### config.mk
export PLATFORM = ihp-sg13g2
export DESIGN_NAME = breakout_game_ctrl
export DESIGN_NICKNAME = d
export VERILOG_FILES = /design/src/rtl/breakout_pkg.sv /design/src/rtl/breakout_score.sv /design/src/rtl/breakout_game_ctrl.sv
export SDC_FILE = /design/constraint.sdc
export NUM_CORES = 1
export LEC_CHECK = 0
export ABC_CLOCK_PERIOD_IN_PS = 5000
export BUFFER_PORTS_ARGS = -buffer_cell sg13g2_buf_2
export CELL_PAD_IN_SITES_DETAIL_PLACEMENT = 1
export CELL_PAD_IN_SITES_GLOBAL_PLACEMENT = 1
export CORE_ASPECT_RATIO = 1.1
export CORE_UTILIZATION = 50
export DETAILED_ROUTE_END_ITERATION = 10
export PLACE_DENSITY_LB_ADDON = 0.05
export SLEW_MARGIN = 20
export SYNTH_ARGS = -nofsm -noshare
export SYNTH_HDL_FRONTEND = slang
export SYNTH_SLANG_ARGS = --single-unit
export TNS_END_PERCENT = 10
### constraint.sdc
create_clock -name i_clk -period 5 [get_ports i_clk]
set_input_delay 0.5 -clock i_clk [delete_from_list [all_inputs] [get_ports i_clk]]
set_output_delay 0.5 -clock i_clk [all_outputs]
set_load 0.01 [all_outputs]
### src/rtl/breakout_pkg.sv
// Shared definitions for the breakout game controller: FSM state codes and
// the widths used by the scoring path.
package breakout_pkg;

  typedef enum logic [2:0] {
    ST_IDLE  = 3'd0,
    ST_SERVE = 3'd1,
    ST_PLAY  = 3'd2,
    ST_PAUSE = 3'd3,
    ST_LOST  = 3'd4,
    ST_OVER  = 3'd5,
    ST_WIN   = 3'd6
  } state_e;

  // Popcount result width; covers block vectors of up to 63 bits.
  localparam int POPCNT_W = 6;
  localparam int SCORE_W  = 10;
  localparam int SUM_W    = 11;
  localparam int LIVES_W  = 2;
  localparam int INC_W    = 16;

  // Points are only accumulated while a ball is in (or about to be in) play.
  function automatic logic is_scoring(input state_e s);
    return (s == ST_SERVE) || (s == ST_PLAY) || (s == ST_PAUSE);
  endfunction

endpackage

### src/rtl/breakout_score.sv
// Score keeper: detects newly destroyed blocks from the sticky hit flags,
// counts them, and adds PTS per block with saturation at SCORE_MAX.
module breakout_score
  import breakout_pkg::*;
#(
  parameter int NBLK      = 17,
  parameter int PTS       = 5,
  parameter int SCORE_MAX = 999
) (
  input  logic               i_clk,
  input  logic               i_rst_n,
  input  logic [NBLK-1:0]    i_col_detected,
  input  logic               i_clear,
  input  logic               i_count_en,
  output logic [SCORE_W-1:0] o_score
);

  logic [NBLK-1:0]     col_prev;
  logic [NBLK-1:0]     new_hits;
  logic [POPCNT_W-1:0] pop;
  logic [INC_W-1:0]    inc;
  logic [SCORE_W-1:0]  score;

  // An increment larger than the cap saturates outright; otherwise an 11-bit
  // sum of two values no greater than SCORE_MAX cannot wrap before the compare.
  function automatic logic [SCORE_W-1:0] sat_add(input logic [SCORE_W-1:0] a,
                                                 input logic [INC_W-1:0]   b);
    logic [SUM_W-1:0] sum;
    if (b > INC_W'(SCORE_MAX)) begin
      return SCORE_W'(SCORE_MAX);
    end
    sum = SUM_W'(a) + SUM_W'(b);
    if (sum > SUM_W'(SCORE_MAX)) begin
      return SCORE_W'(SCORE_MAX);
    end
    return sum[SCORE_W-1:0];
  endfunction

  assign new_hits = i_col_detected & ~col_prev;

  // Count the blocks that became destroyed this cycle.
  always_comb begin
    pop = '0;
    for (int i = 0; i < NBLK; i++) begin
      pop = pop + POPCNT_W'(new_hits[i]);
    end
  end

  assign inc = INC_W'(PTS * int'(pop));

  // Track the previous hit vector every cycle and accumulate the score.
  always_ff @(posedge i_clk or negedge i_rst_n) begin
    if (!i_rst_n) begin
      col_prev <= '0;
      score    <= '0;
    end else begin
      col_prev <= i_col_detected;
      if (i_clear) begin
        score <= '0;
      end else if (i_count_en) begin
        score <= sat_add(score, inc);
      end
    end
  end

  assign o_score = score;

endmodule

### src/rtl/breakout_game_ctrl.sv
// Breakout game sequencer: serve delay, play/pause, life accounting,
// win/over detection, and the scoring sub-block.
module breakout_game_ctrl
  import breakout_pkg::*;
#(
  parameter int NBLK         = 17,
  parameter int LIVES        = 3,
  parameter int SERVE_FRAMES = 60,
  parameter int PTS          = 5,
  parameter int SCORE_MAX    = 999
) (
  input  logic               i_clk,
  input  logic               i_rst_n,
  input  logic               i_ani_stb,
  input  logic               i_start,
  input  logic               i_pause,
  input  logic               i_endgame,
  input  logic [NBLK-1:0]    i_col_detected,
  output logic               o_mode,
  output logic               o_start,
  output logic               o_animate,
  output logic [LIVES_W-1:0] o_lives,
  output logic [SCORE_W-1:0] o_score,
  output logic [2:0]         o_state,
  output logic               o_win,
  output logic               o_over
);

  localparam int CNT_W = $clog2(SERVE_FRAMES + 1);
  localparam logic [CNT_W-1:0] CNT_LAST = CNT_W'(SERVE_FRAMES - 1);

  state_e             state;
  logic [CNT_W-1:0]   serve_cnt;
  logic [LIVES_W-1:0] lives;
  logic               endgame_q;
  logic               endgame_rise;
  logic               all_hit;
  logic               serve_done;
  logic               start_game;

  assign endgame_rise = i_endgame & ~endgame_q;
  assign all_hit      = &i_col_detected;
  // The serve pulse is the decode of the final serve strobe, so it can only
  // ever be high in the cycle that moves SERVE to PLAY.
  assign serve_done   = (state == ST_SERVE) && i_ani_stb && (serve_cnt == CNT_LAST);
  assign start_game   = i_start &&
                        ((state == ST_IDLE) || (state == ST_OVER) || (state == ST_WIN));

  // Main game FSM with serve counter, lives and ball-lost edge register.
  always_ff @(posedge i_clk or negedge i_rst_n) begin
    if (!i_rst_n) begin
      state     <= ST_IDLE;
      serve_cnt <= '0;
      lives     <= '0;
      endgame_q <= 1'b0;
    end else begin
      endgame_q <= i_endgame;
      case (state)
        ST_IDLE, ST_OVER, ST_WIN: begin
          if (i_start) begin
            state     <= ST_SERVE;
            lives     <= LIVES_W'(LIVES);
            serve_cnt <= '0;
          end
        end
        ST_SERVE: begin
          if (i_ani_stb) begin
            if (serve_cnt == CNT_LAST) begin
              state     <= ST_PLAY;
              serve_cnt <= '0;
            end else begin
              serve_cnt <= serve_cnt + 1'b1;
            end
          end
        end
        ST_PLAY: begin
          if (all_hit) begin
            state <= ST_WIN;
          end else if (endgame_rise) begin
            state <= ST_LOST;
            lives <= lives - 1'b1;
          end else if (i_pause) begin
            state <= ST_PAUSE;
          end
        end
        ST_PAUSE: begin
          if (i_pause) begin
            state <= ST_PLAY;
          end
        end
        ST_LOST: begin
          // Lives were already decremented on entry; zero means that was the last.
          if (lives == '0) begin
            state <= ST_OVER;
          end else begin
            state     <= ST_SERVE;
            serve_cnt <= '0;
          end
        end
        default: begin
          state <= ST_IDLE;
        end
      endcase
    end
  end

  // Output decode from the registered state.
  always_comb begin
    o_mode    = (state != ST_IDLE) && (state <= ST_WIN);
    o_animate = (state == ST_PLAY);
    o_win     = (state == ST_WIN);
    o_over    = (state == ST_OVER);
  end

  assign o_start = serve_done;
  assign o_state = state;
  assign o_lives = lives;

  breakout_score #(
    .NBLK      (NBLK),
    .PTS       (PTS),
    .SCORE_MAX (SCORE_MAX)
  ) u_score (
    .i_clk          (i_clk),
    .i_rst_n        (i_rst_n),
    .i_col_detected (i_col_detected),
    .i_clear        (start_game),
    .i_count_en     (is_scoring(state)),
    .o_score        (o_score)
  );

endmodule

After elaboration in Yosys (flattened, before gate mapping)
Cells that the tools add are included.
Word-level totals
  flip-flop bits (word level): 39
  output and inout port bits: 20
Operators by class
  $add $sub $neg: 19
  $mul: 1
  $lt $le $gt $ge: 3
  equal/unequal tests: 15
  muxes and demuxes: 31
  bitwise operators: 4
  reduce and logical (&&, ||, !) cells: 19
Operators by type and width (number)
  6-bit by 1-bit adder with 6-bit output: 15
  10-bit two-way mux: 6
  3-bit two-way mux: 8
  6-bit two-way mux: 4
  6-bit one-hot mux with 3 select lines: 1
  17-bit bitwise AND: 1
  17-bit inverter: 1
  17-bit AND reduction: 1
  16-bit by 10-bit > comparator with 1-bit output (second input constant): 1
  3-bit one-hot mux with 5 select lines: 1
  2-bit != test (second input constant): 6
  10-bit by 11-bit adder with 11-bit output: 1
  11-bit by 10-bit > comparator with 1-bit output (second input constant): 1
  3-bit equality test (second input constant): 3
  3-bit by 6-bit multiplier with 9-bit output (first input constant): 1
  4-bit AND reduction: 2
  1-bit two-way mux: 7
  6-bit by 1-bit adder with 6-bit output (second input constant): 1
  3-bit by 2-bit equality test with 1-bit output (second input constant): 2
  6-bit equality test (second input constant): 1
  2-bit two-way mux: 3
  3-bit nonzero test: 2
  5-bit AND reduction: 1
  1-bit logical AND: 4
  14 further kinds: 18

Logic depth before layout (Yosys ltp)
Gate-level depths: netlist of run 1.
  depth in word-level cells: 30
  gate-level depth with buffers: 23
  gate-level depth less buffers: 18

Modules after synthesis
A second synthesis of run 1 with hierarchy kept.
Second synthesis, totals
  cells, all modules: 502
  area, all modules: 6629.4 um^2
Modules (own cells, without submodules)
  breakout_score: times used 1, cells each 387, area an instance 5005.6 um^2, seq. area each 1322.7 um^2
  breakout_game_ctrl: times used 1, cells each 115, area an instance 1623.8 um^2, seq. area each 587.9 um^2

Least setup slack after synthesis of run 1
OpenSTA, ideal clock, no wires.
  path kind: input to register
  start: input port i_col_detected[2]
  end: register u_score.score[4] (netlist: u_score.o_score[4])
  library setup time: 0.121 ns
  data arrival time: 3.269 ns
  setup slack: 1.610 ns
  stages: 19
  path buffers: 1
  cell sequence: nor2b_2 > xnor2_1 > xor2_1 > a221oi_1 > a221oi_1 > xor2_1 > nand3b_1 > nand3_1 > a221oi_1 > or3_2 > mux2_1 > nand4_1 > a21o_1 > a221oi_1 > o21ai_1 > buf_4 > a21oi_2 > nor4_1 > or3_1
Between the ends
  cells in the longest elaborated chain, start to end: 27
  elaborated cells on any way between the ends: 32
RTL lines
  from (decl): line breakout_game_ctrl.sv:18  | input logic [NBLK-1:0] i_col_detected,
  17-bit bitwise AND *: line breakout_score.sv:39  | assign new_hits = i_col_detected & ~col_prev;
  6-bit by 1-bit adder with 6-bit output * (15 in series): line breakout_score.sv:45  | pop = pop + POPCNT_W'(new_hits[i]);
  3-bit by 6-bit multiplier with 9-bit output *: line breakout_score.sv:49  | assign inc = INC_W'(PTS * int'(pop));
  10-bit by 11-bit adder with 11-bit output: line breakout_score.sv:32  | sum = SUM_W'(a) + SUM_W'(b);
  11-bit by 10-bit > comparator with 1-bit output: line breakout_score.sv:33  | if (sum > SUM_W'(SCORE_MAX)) begin
  1-bit two-way mux: line breakout_score.sv:33
  1-bit two-way mux: line breakout_score.sv:32
  1-bit two-way mux: line breakout_score.sv:60  | end else if (i_count_en) begin
  1-bit two-way mux: line breakout_score.sv:58  | if (i_clear) begin
  10-bit two-way mux: line breakout_score.sv:36  | return sum[SCORE_W-1:0];
  10-bit two-way mux *: line breakout_score.sv:32
  10-bit two-way mux *: line breakout_score.sv:60
  10-bit two-way mux *: line breakout_score.sv:58
  to (signal assigned): line breakout_score.sv:61  | score <= sat_add(score, inc);
  to (decl): line breakout_score.sv:22  | logic [SCORE_W-1:0] score;
Every way passes the cells marked *; elsewhere a longest branch is shown, timed or not. The select of a mux whose other input is x is not followed.
A chain may end at the register's enable or synchronous reset.

Worst setup path in the final report of run 1
  start: input port i_col_detected[0]
  end: register u_score.score[4] (netlist: u_score.o_score[4])
Between the ends
  cells in the longest elaborated chain, start to end: 28
  elaborated cells on any way between the ends: 33
RTL lines (line)
  17-bit bitwise AND *: breakout_score.sv:39
  1-bit by 1-bit adder with 2-bit output *: breakout_score.sv:45
  6-bit by 1-bit adder with 6-bit output * (15 in series): breakout_score.sv:45
  3-bit by 6-bit multiplier with 9-bit output *: breakout_score.sv:49
  10-bit by 11-bit adder with 11-bit output: breakout_score.sv:32
  11-bit by 10-bit > comparator with 1-bit output: breakout_score.sv:33
  1-bit two-way mux: breakout_score.sv:33
  1-bit two-way mux: breakout_score.sv:32
  1-bit two-way mux: breakout_score.sv:60
  1-bit two-way mux: breakout_score.sv:58
  10-bit two-way mux: breakout_score.sv:36
  10-bit two-way mux *: breakout_score.sv:32
  10-bit two-way mux *: breakout_score.sv:60
  10-bit two-way mux *: breakout_score.sv:58
Marked as above.

==> results of run 1 <==
-- area by class of cell --
class                           instances  area (um^2)
Fill cell                             965         5890
Clock inverter                          1         5.44
Multi-Input combinational cell        423         4380
Clock buffer                            9          131
Timing Repair Buffer                   60          512
Sequential cell                        39         1910
Inverter                               20          112
-- Yosys cell counts (11+ instances only) --
library cell,count
nor2_1,36
and3_1,11
nand3_1,25
a221oi_1,12
dfrbpq_1,39
inv_1,18
nand4_1,15
o21ai_1,43
buf_1,17
xnor2_1,28
nand2b_1,23
nor4_1,11
nand2_1,52
a22oi_1,16
nor3_1,18
nor2b_1,18
a21oi_1,27
a21o_1,22
-- worst max-delay path, delay by kind of cell --
| family | cells | cell delay, ps |
|---|---|---|
| xor gates and xnor gates | 4 | 950 |
| and+or+nand+nor | 5 | 840 |
| AOI/OAI and AO/OA | 9 | 1900 |
| buffers and inverters | 1 | 80 |
-- power groups by stage --
stage                     Combinational [mW]  Clock, mW  Sequential, mW
after floorplan                        0.744          0           0.520
after global placement                 0.854          0           0.525
after detailed placement               0.889          0           0.526
after CTS                              0.894      0.141           0.523
after global routing                    1.01      0.152           0.529
final                                  0.899      0.136           0.523
-- metrics by stage --
stage	power (mW)	util, %
2_1_floorplan	1.26	-
3_3_place_gp	1.38	53.4
3_5_place_dp	1.41	53.4
4_1_cts	1.56	54.5
5_1_grt	1.69	54.5
6_report	1.56	54.5
-- sequential cells by signal, summed over array words and instances, names as in the netlist --
register and flops:
endgame_q 1, o_lives 2, o_state 3, serve_cnt 6, u_score.col_prev 17, u_score.o_score 10
-- worst max-delay path by stage --
stage                       from                 end  cells past startpoint
6_report       i_col_detected[0]  u_score.o_score[4]                     19
5_1_grt        i_col_detected[0]  u_score.o_score[3]                     19
4_1_cts        i_col_detected[2]  u_score.o_score[4]                     19
3_5_place_dp   i_col_detected[2]  u_score.o_score[4]                     19
3_3_place_gp   i_col_detected[0]  u_score.o_score[4]                     19
2_1_floorplan  i_col_detected[2]  u_score.o_score[4]                     19
-- cells by family after synthesis --
group,after synthesis,synth area share [%]
mux,11,2.98
xor+xnor,35,7.52
simple gates,253,34.7
buf+inv,49,7.01
flops,39,28.3
compound gates,124,19.5
-- per-layer routing --
metal	share of wire (%)	track usage (%)	up-vias
Metal1	-	-	1931
Metal2	56	24.0	1711
Metal3	42	13.1	67
Metal4	2.5	0.0829	0
Metal5	0	0	-
==> impl_metrics.py, run 1 <==
metrics = {
    "detailed_routing": {
        "via_count": 3709,
        "drt_iter0_drc": 226,
        "metal2_length_mm": 8.00,
        "routedWlPerCell_um": 26.0,
        "drt-total-wl_mm": 14.3,
        "wl_metal3_mm": 5.98,
        "drc": 0,
        "metal4_length_um": 361,
        "drt_first_pass_iters": 4,
        "final_antenna_net_count": 0,
        "vias_per_cell": 6.72,
    },
    "power_and_ir_drop": {
        "p_clk_share_pct": 8.7,
        "p_switching_mw": 0.623,
        "pwr-share-seq_pct": 33.6,
        "sw_frac_of_total_pct": 40.0,
        "total_leakage_power_nw": 341,
        "max-vdd-ir-drop_uv": 6980,
        "pwr-share-comb_pct": 57.7,
        "pwr_density_cell_mw_per_mm2": 221,
        "p_int_mw": 0.934,
    },
    "cells_and_area": {
        "layout_commonest_cell": "nand2_1",
        "design_area_mm2": 0.00705,
        "nets": 576,
        "final_cell_mix": "nand2_1, o21ai_1, buf_2, dfrbpq_1, nor2_1",
        "num_antenna_cells": 0,
        "drive_gt1_share_pct": 12.1,
        "syn_to_final_growth_pct": 4.24,
        "fin_cells": 552,
    },
    "die": {
        "die_width_um": 146,
        "rows": 31,
        "n_tap_cell": 0,
        "io_pins": 43,
        "start_util_pct": 52.3,
        "die-area_mm2": 0.0229,
        "die_h_um": 157,
        "coreArea_mm2": 0.0129,
    },
    "sta": {
        "post-route-min-period_ps": 4170,
        "rsz0062_at_grt": "no",
        "final.period_utilization_pct": 83.5,
        "fanout_violations": 0,
        "relSlewSlack_pct": 84.2,
        "clock.fmax_ghz": 0.240,
        "finalHoldViolations": 0,
        "fin_ws_ps": 826,
        "drv_slew": 0,
        "clock_skew_ps": 4.50,
        "finalSetupTns_ps": 0,
        "whs_ps": 309,
        "worstMarginPinSlew_ps": 397,
        "setup_viol": 0,
    },
    "clock_network": {
        "clock-root-buffer": "buf_4",
        "clk_pin_slew_ps": 40,
        "cts_resized": 0,
        "cts_buffers": 9,
        "ctsLongestPathBuffers": 2,
        "htree_levels": 3,
        "cts_setup_buffers": 0,
        "cts_sinks": 39,
        "ctsHoldBuffers": 0,
        "clk_latency_ps": 220,
        "cts_tree": "done",
    },
    "synth": {
        "synth_largest_area_cell": "dfrbpq_1",
        "synth_nets": 534,
        "synth.area.top_cells": "dfrbpq_1, xnor2_1, o21ai_1, nand2_1, a21o_1",
        "synth-seq-cells": 39,
        "syn_inst": 511,
        "synth-seq-area-share_pct": 28.3,
        "yosysTopAreaCellShare_pct": 28.3,
        "synth.distinct_cells": 38,
        "synth_area_mm2": 0.00676,
        "yosys_warnings": 1,
        "synth_ff_type": "dfrbpq_1",
        "syn_area_per_cell_um2": 13.2,
    },
    "hold_path": {
        "min_to": "u_score.o_score[5]",
        "hp-class": "flip-flop to flip-flop",
        "whs_path_depth": 2,
        "hold_path.startpoint": "u_score.o_score[5]",
    },
    "global_routing": {
        "grt_pass1_vias": 3969,
        "grt_pass1_wl_mm": 24.2,
        "grt.overflow.total": 0,
        "grt_max_degree": 9,
        "antenna_found_initial": 0,
        "grt_usage_pct": 8.92,
    },
    "place": {
        "io_buffers": 42,
        "placed_area_mm2": 0.00691,
        "place_ws_ps": 648,
        "gp_congestion": 0.521,
        "dp_hpwl_mm": 11.7,
        "placedCellCount": 542,
    },
    "critical_path": {
        "r2r_cells": 18,
        "worstSetupPathType": "input port to flip-flop",
        "slowest_stage": "o21ai_1",
        "worstPathMaxFanout": 8,
        "reg2reg_setup_slack_ps": 1030,
        "setup.worst_path.end_class": "flip-flop",
        "r2r_start": "u_score.col_prev[0]",
        "critPathMaxStageDelay_ps": 390,
        "start_kind": "input port",
        "crit_chain": "buf_2 -> nor2b_1 -> xnor2_1 -> xor2_1 -> a221oi_1 -> a221oi_1 -> xnor2_1 -> o21ai_1 -> xnor2_1 -> a21oi_1 -> or2_1 -> a22oi_1 -> nand4_1 -> a21o_1 -> a221oi_1 -> o21ai_1 -> a21oi_2 -> nor4_1 -> or3_1",
        "cp.arrival_ps": 4280,
        "cp.required_ps": 5110,
        "reg2reg_to": "u_score.o_score[4]",
    },
    "outcome": {
        "status": "finished clean",
    },
    "flow_run": {
        "drv_cap": 0,
    },
}
Note: power is estimated with default switching activity, not from simulation.
==> run 2, diff against run 1 <==
--- a/config.mk
+++ b/config.mk
@@ -5,12 +5,12 @@
 export SDC_FILE = /design/constraint.sdc
 export NUM_CORES = 1
 export LEC_CHECK = 0
-export ABC_CLOCK_PERIOD_IN_PS = 5000
+export ABC_CLOCK_PERIOD_IN_PS = 3950
 export BUFFER_PORTS_ARGS = -buffer_cell sg13g2_buf_2
 export CELL_PAD_IN_SITES_DETAIL_PLACEMENT = 1
 export CELL_PAD_IN_SITES_GLOBAL_PLACEMENT = 1
 export CORE_ASPECT_RATIO = 1.1
-export CORE_UTILIZATION = 50
+export CORE_UTILIZATION = 47
 export DETAILED_ROUTE_END_ITERATION = 10
 export PLACE_DENSITY_LB_ADDON = 0.05
 export SLEW_MARGIN = 20
==> constraint.sdc (replaced) <==
create_clock -name i_clk -period 3.95 [get_ports i_clk]
set_input_delay 0.395 -clock i_clk [delete_from_list [all_inputs] [get_ports i_clk]]
set_output_delay 0.395 -clock i_clk [all_outputs]
set_load 0.01 [all_outputs]
==> run 2 against run 1 <==
  * Clock power rose by 29%
  * Worst hold slack got worse by 46 ps
  * Sequential power grew 26%
  * Global-route usage is 0.77 points lower
  * Die area rose by 4.9%
  * Critical path type unchanged
  * Largest power group unchanged
  * Utilization decreased by 2.5 points
  * Via count is 0.81% higher
==> impl_metrics.py, run 2 (synthesis gave the netlist of run 1 again) <==
metrics = {
    "die": {
        "die-area_mm2": 0.0240,
        "io_pins": 43,
        "coreArea_mm2": 0.0138,
        "rows": 32,
        "die_h_um": 161,
        "start_util_pct": 49.1,
        "n_tap_cell": 0,
        "die_width_um": 149,
    },
    "cells_and_area": {
        "layout_commonest_cell": "nand2_1",
        "nets": 590,
        "final_cell_mix": "nand2_1, buf_2, o21ai_1, dfrbpq_1, nor2_1",
        "num_antenna_cells": 0,
        "regMostFlops": "u_score.col_prev",
        "syn_to_final_growth_pct": 5.85,
        "largest_register_ffs": 17,
        "design_area_mm2": 0.00716,
        "drive_gt1_share_pct": 12.5,
    },
    "hold_path": {
        "hp-class": "input port to flip-flop",
        "hold_path.startpoint": "i_endgame",
        "whs_path_depth": 1,
        "min_to": "endgame_q",
    },
    "sta": {
        "setup_viol": 0,
        "finalHoldViolations": 0,
        "clock_skew_ps": 3.72,
        "fanout_violations": 0,
        "worstMarginPinSlew_ps": 360,
        "rsz0062_at_grt": "no",
        "final.period_utilization_pct": 90.6,
        "relSlewSlack_pct": 85.6,
        "drv_slew": 0,
        "post-route-min-period_ps": 3580,
        "clock.fmax_ghz": 0.279,
    },
    "detailed_routing": {
        "drc": 0,
        "vias_per_cell": 6.61,
        "drt-total-wl_mm": 14.1,
        "via_count": 3739,
        "drt_iter0_drc": 176,
        "routedWlPerCell_um": 24.8,
        "final_antenna_net_count": 0,
        "drt_first_pass_iters": 4,
    },
    "power_and_ir_drop": {
        "total_leakage_power_nw": 385,
        "pwr_density_cell_mw_per_mm2": 278,
        "max-vdd-ir-drop_uv": 11600,
        "power_mw": 1.99,
    },
    "critical_path": {
        "r2r_cells": 21,
        "cp.arrival_ps": 3690,
        "setup.worst_path.end_class": "flip-flop",
        "start_kind": "input port",
        "worstSetupPathType": "input port to flip-flop",
        "r2r_start": "u_score.col_prev[2]",
        "reg2reg_setup_slack_ps": 480,
        "worstPathMaxFanout": 6,
        "reg2reg_to": "u_score.o_score[4]",
        "cp.required_ps": 4060,
    },
    "clock_network": {
        "clk_latency_ps": 220,
        "clock-root-buffer": "buf_4",
        "cts_tree": "done",
        "clk_pin_slew_ps": 40,
        "htree_levels": 3,
        "ctsLongestPathBuffers": 2,
        "ctsHoldBuffers": 0,
        "cts_sinks": 39,
        "cts_buffers": 9,
    },
    "flow_run": {
        "drv_cap": 0,
    },
    "global_routing": {
        "antenna_found_initial": 0,
        "grt_usage_pct": 8.15,
        "grt_pass1_vias": 3869,
        "grt_pass1_wl_mm": 23.4,
        "grt.overflow.total": 0,
        "grt_max_degree": 9,
    },
    "place": {
        "dp_hpwl_mm": 11.4,
        "io_buffers": 42,
        "placed_area_mm2": 0.00696,
        "gp_congestion": 0.533,
    },
    "outcome": {
        "status": "finished clean",
    },
}
[run 2: where the power goes]
group,switching [mW],total (mW),internal (mW)
combinational,0.655,1.15,0.497
sequential,0.0430,0.660,0.617
clock,0.0917,0.176,0.0843
total,0.790,1.99,1.20
[run 2: layer usage]
metal / part of all wire, % / vias up / routed length, um / track usage (%)
Metal5: 0 / - / 0 / 0
Metal4: 2.2 / 0 / 315 / 0.0749
Metal3: 43 / 52 / 5980 / 12.4
Metal2: 55 / 1732 / 7770 / 20.9
Metal1: - / 1955 / - / -
[run 2: stage by stage]
step / utilization [%] / std cells / hold WS (ps) / setup TNS (ps) / worst slack [ps]
floorplan: - / 511 / 288 / 0 / 665
detailed placement: 50.6 / 548 / 302 / -295 / -79.1
global route: 52.0 / 566 / 243 / 0 / 1.00
CTS: 51.5 / 558 / 258 / 0 / 152
finish: 52.0 / 566 / 263 / 0 / 372
global placement: 50.6 / 548 / 298 / 0 / 33.2
[run 2: worst max path at each step]
stage,to,start,slack (ps),cells past startpoint
floorplan,u_score.o_score[4],i_col_detected[2],660,19
global placement,u_score.o_score[4],i_col_detected[2],30,21
detailed placement,u_score.o_score[4],i_col_detected[0],-80,21
CTS,u_score.o_score[4],i_col_detected[2],150,21
global route,u_score.o_score[3],i_col_detected[14],1,19
finish,u_score.o_score[4],i_col_detected[2],370,22
[run 2: worst max-delay path: stages]
cell and delay (ps):
buf_2 80, nor2b_2 160, xnor2_1 150, xor2_1 210, a221oi_1 130, a221oi_1 170, buf_2 120, buf_1 80
xor2_1 130, nand3b_1 190, a221oi_1 340, nor3_1 90, o21ai_1 140, o21ai_1 150, buf_1 120, nand4_1 60
nand3_1 150, or4_2 280, nand2_1 90, a21oi_2 130, nor4_1 170, or3_1 120
[run 2: timing repair]
item	CTS	global route
setup buffers	0	8
endpoints found under the setup margin	0	10
resized for setup	0	0
[run 2: cell type report]
cell class | instances | area (um^2)
multi-input cells | 423 | 4380
repair buffers | 74 | 621
clock inverters | 1 | 5.44
clock buffers | 9 | 131
inverters | 20 | 112
fillers | 1027 | 6600
flip-flops and latches | 39 | 1910
==> run 3, diff against run 2 <==
--- a/config.mk
+++ b/config.mk
@@ -7,10 +7,9 @@
 export LEC_CHECK = 0
 export ABC_CLOCK_PERIOD_IN_PS = 3950
 export BUFFER_PORTS_ARGS = -buffer_cell sg13g2_buf_2
-export CELL_PAD_IN_SITES_DETAIL_PLACEMENT = 1
-export CELL_PAD_IN_SITES_GLOBAL_PLACEMENT = 1
 export CORE_ASPECT_RATIO = 1.1
-export CORE_UTILIZATION = 47
+export CORE_MARGIN = 17
+export CORE_UTILIZATION = 50
 export DETAILED_ROUTE_END_ITERATION = 10
 export PLACE_DENSITY_LB_ADDON = 0.05
 export SLEW_MARGIN = 20
==> run 3 against run 2 <==
  * Critical path depth fell by 1
  * Sequential share of layout area rose by 0.13 points
  * Worst hold slack got worse by 1.1 ps
  * Clock skew rose by 4.7 ps
  * Largest power group unchanged
  * Die area fell by 5.9%
  * Critical path type unchanged
  * Combinational power barely moved
  * Setup slack improved by 41 ps
  * Critical endpoint is now u_score.o_score[8]
==> impl_metrics.py, run 3 (synthesis gave the netlist of run 1 again) <==
metrics = {
    "outcome": {
        "status": "finished clean",
    },
    "detailed_routing": {
        "final_antenna_net_count": 0,
        "drt-total-wl_mm": 12.8,
        "metal2_length_mm": 6.92,
        "drc": 0,
        "routedWlPerCell_um": 22.8,
        "wl_metal3_mm": 5.60,
        "drt_first_pass_iters": 4,
        "via_count": 3721,
        "metal4_length_um": 322,
        "vias_per_cell": 6.62,
        "drt_iter0_drc": 205,
    },
    "power_and_ir_drop": {
        "p_int_mw": 1.19,
        "pwr-share-seq_pct": 33.6,
        "max-vdd-ir-drop_uv": 4560,
        "pwr-share-comb_pct": 57.6,
        "p_clk_share_pct": 8.8,
        "total_leakage_power_nw": 386,
        "p_switching_mw": 0.770,
        "power_mw": 1.96,
        "sw_frac_of_total_pct": 39.2,
        "pwr_density_cell_mw_per_mm2": 276,
    },
    "die": {
        "start_util_pct": 52.3,
        "io_pins": 43,
        "n_tap_cell": 0,
        "rows": 31,
        "die-area_mm2": 0.0226,
        "coreArea_mm2": 0.0129,
        "die_width_um": 145,
        "die_h_um": 156,
    },
    "sta": {
        "setup_viol": 0,
        "rsz0062_at_grt": "no",
        "drv_slew": 0,
        "finalHoldViolations": 0,
        "final.period_utilization_pct": 89.5,
        "clock_skew_ps": 8.42,
        "whs_ps": 262,
        "clock.fmax_ghz": 0.283,
        "worstMarginPinSlew_ps": 407,
        "fanout_violations": 0,
        "relSlewSlack_pct": 83.8,
        "finalSetupTns_ps": 0,
        "post-route-min-period_ps": 3540,
    },
    "clock_network": {
        "clk_pin_slew_ps": 50,
        "cts_sinks": 39,
        "cts_buffers": 9,
        "htree_levels": 3,
        "cts_resized": 0,
        "cts_tree": "done",
        "clk_latency_ps": 220,
        "ctsLongestPathBuffers": 2,
        "clock-root-buffer": "buf_4",
    },
    "critical_path": {
        "cp.arrival_ps": 3640,
        "slowest_stage": "a221oi_1",
        "critPathMaxStageDelay_ps": 220,
        "start_kind": "input port",
        "setup.worst_path.end_class": "flip-flop",
        "cp.required_ps": 4060,
        "worstPathMaxFanout": 6,
        "worstSetupPathType": "input port to flip-flop",
        "crit_chain": "buf_2 -> nor2b_2 -> xnor2_1 -> xor2_1 -> a221oi_1 -> a221oi_1 -> xnor2_1 -> o21ai_1 -> buf_1 -> xnor2_1 -> a21oi_1 -> or2_1 -> a22oi_1 -> nand4_1 -> a21o_1 -> a221oi_1 -> o21ai_1 -> buf_2 -> a21oi_2 -> nand4_1 -> nor2b_1",
    },
    "cells_and_area": {
        "drive_gt1_share_pct": 12.1,
        "largest_register_ffs": 17,
        "regMostFlops": "u_score.col_prev",
        "num_antenna_cells": 0,
        "utilization_pct": 55.0,
        "layout_commonest_cell": "nand2_1",
        "nets": 586,
        "final_cell_mix": "nand2_1, o21ai_1, buf_2, dfrbpq_1, nor2_1",
        "fin_cells": 562,
        "syn_to_final_growth_pct": 5.34,
    },
    "global_routing": {
        "grt_pass1_vias": 3691,
        "grt_max_degree": 9,
        "antenna_found_initial": 0,
        "grt_usage_pct": 7.83,
        "grt_pass1_wl_mm": 21.3,
        "grt.overflow.total": 0,
    },
    "place": {
        "placedCellCount": 548,
        "dp_hpwl_mm": 10.3,
        "io_buffers": 42,
        "gp_congestion": 0.531,
    },
    "flow_run": {
        "drv_cap": 0,
    },
    "hold_path": {
        "hp-class": "input port to flip-flop",
    },
}
run 3: changes by cell type in the layout (fill, tap and decap cells not counted):
cell / before / now
buf_1: 28 / 27
buf_2: 46 / 43
run 3: worst max-delay path: cells and delay by family:
| kind | cells | cell delay (ps) |
|---|---|---|
| XOR/XNOR | 4 | 800 |
| AND/OR/NAND/NOR | 5 | 700 |
| AO/OA/AOI/OAI | 9 | 1370 |
| buffers and inverters | 3 | 360 |
run 3: through the flow:
stage	instance area (um^2)	setup slack (ps)
final	7120	413
after global routing	7120	77.0
after CTS	7090	262
after detailed placement	6950	18.6
after global placement	6950	181
after floorplan	6760	665
run 3: final cells by class:
| class | instances | area, um^2 |
|---|---|---|
| clock buffer | 9 | 131 |
| clock inverter | 1 | 5.44 |
| fill | 789 | 5820 |
| inverter | 20 | 112 |
| multi-input combinational | 423 | 4380 |
| sequential | 39 | 1910 |
| timing repair buffer | 70 | 586 |
run 3: power by group through the flow:
stage | clock network (mW) | logic [mW] | registers, mW
finish | 0.174 | 1.13 | 0.660
global route | 0.192 | 1.26 | 0.668
floorplan | 0 | 0.942 | 0.658
detailed placement | 0 | 1.11 | 0.666
global placement | 0 | 1.10 | 0.666
CTS | 0.178 | 1.12 | 0.660
run 3: timing repair:
action,in CTS,in global routing
setup buffers,0,4
setup endpoints to repair,0,9
hold buffers,0,0
run 3: worst paths after layout:
kind | startpoint | end | slack [ps] | cells past startpoint
max in group asynchronous | i_rst_n | o_state[1] | 3010 | 3
setup reg to reg | u_score.col_prev[2] | u_score.o_score[8] | 530 | 20
hold / removal | i_endgame | endgame_q | 260 | 1
hold reg to reg | u_score.o_score[5] | u_score.o_score[5] | 310 | 2
min in group asynchronous | i_rst_n | serve_cnt[3] | 400 | 1
setup / recovery | i_col_detected[2] | u_score.o_score[8] | 410 | 21
run 3: per-layer routing:
metal   track usage, %  share of wire (%)  up-vias
Metal1               -                  -     1947
Metal2            20.6                 54     1699
Metal3            12.0                 44       75
Metal4               0                2.5        0
Metal5               0                  0        -
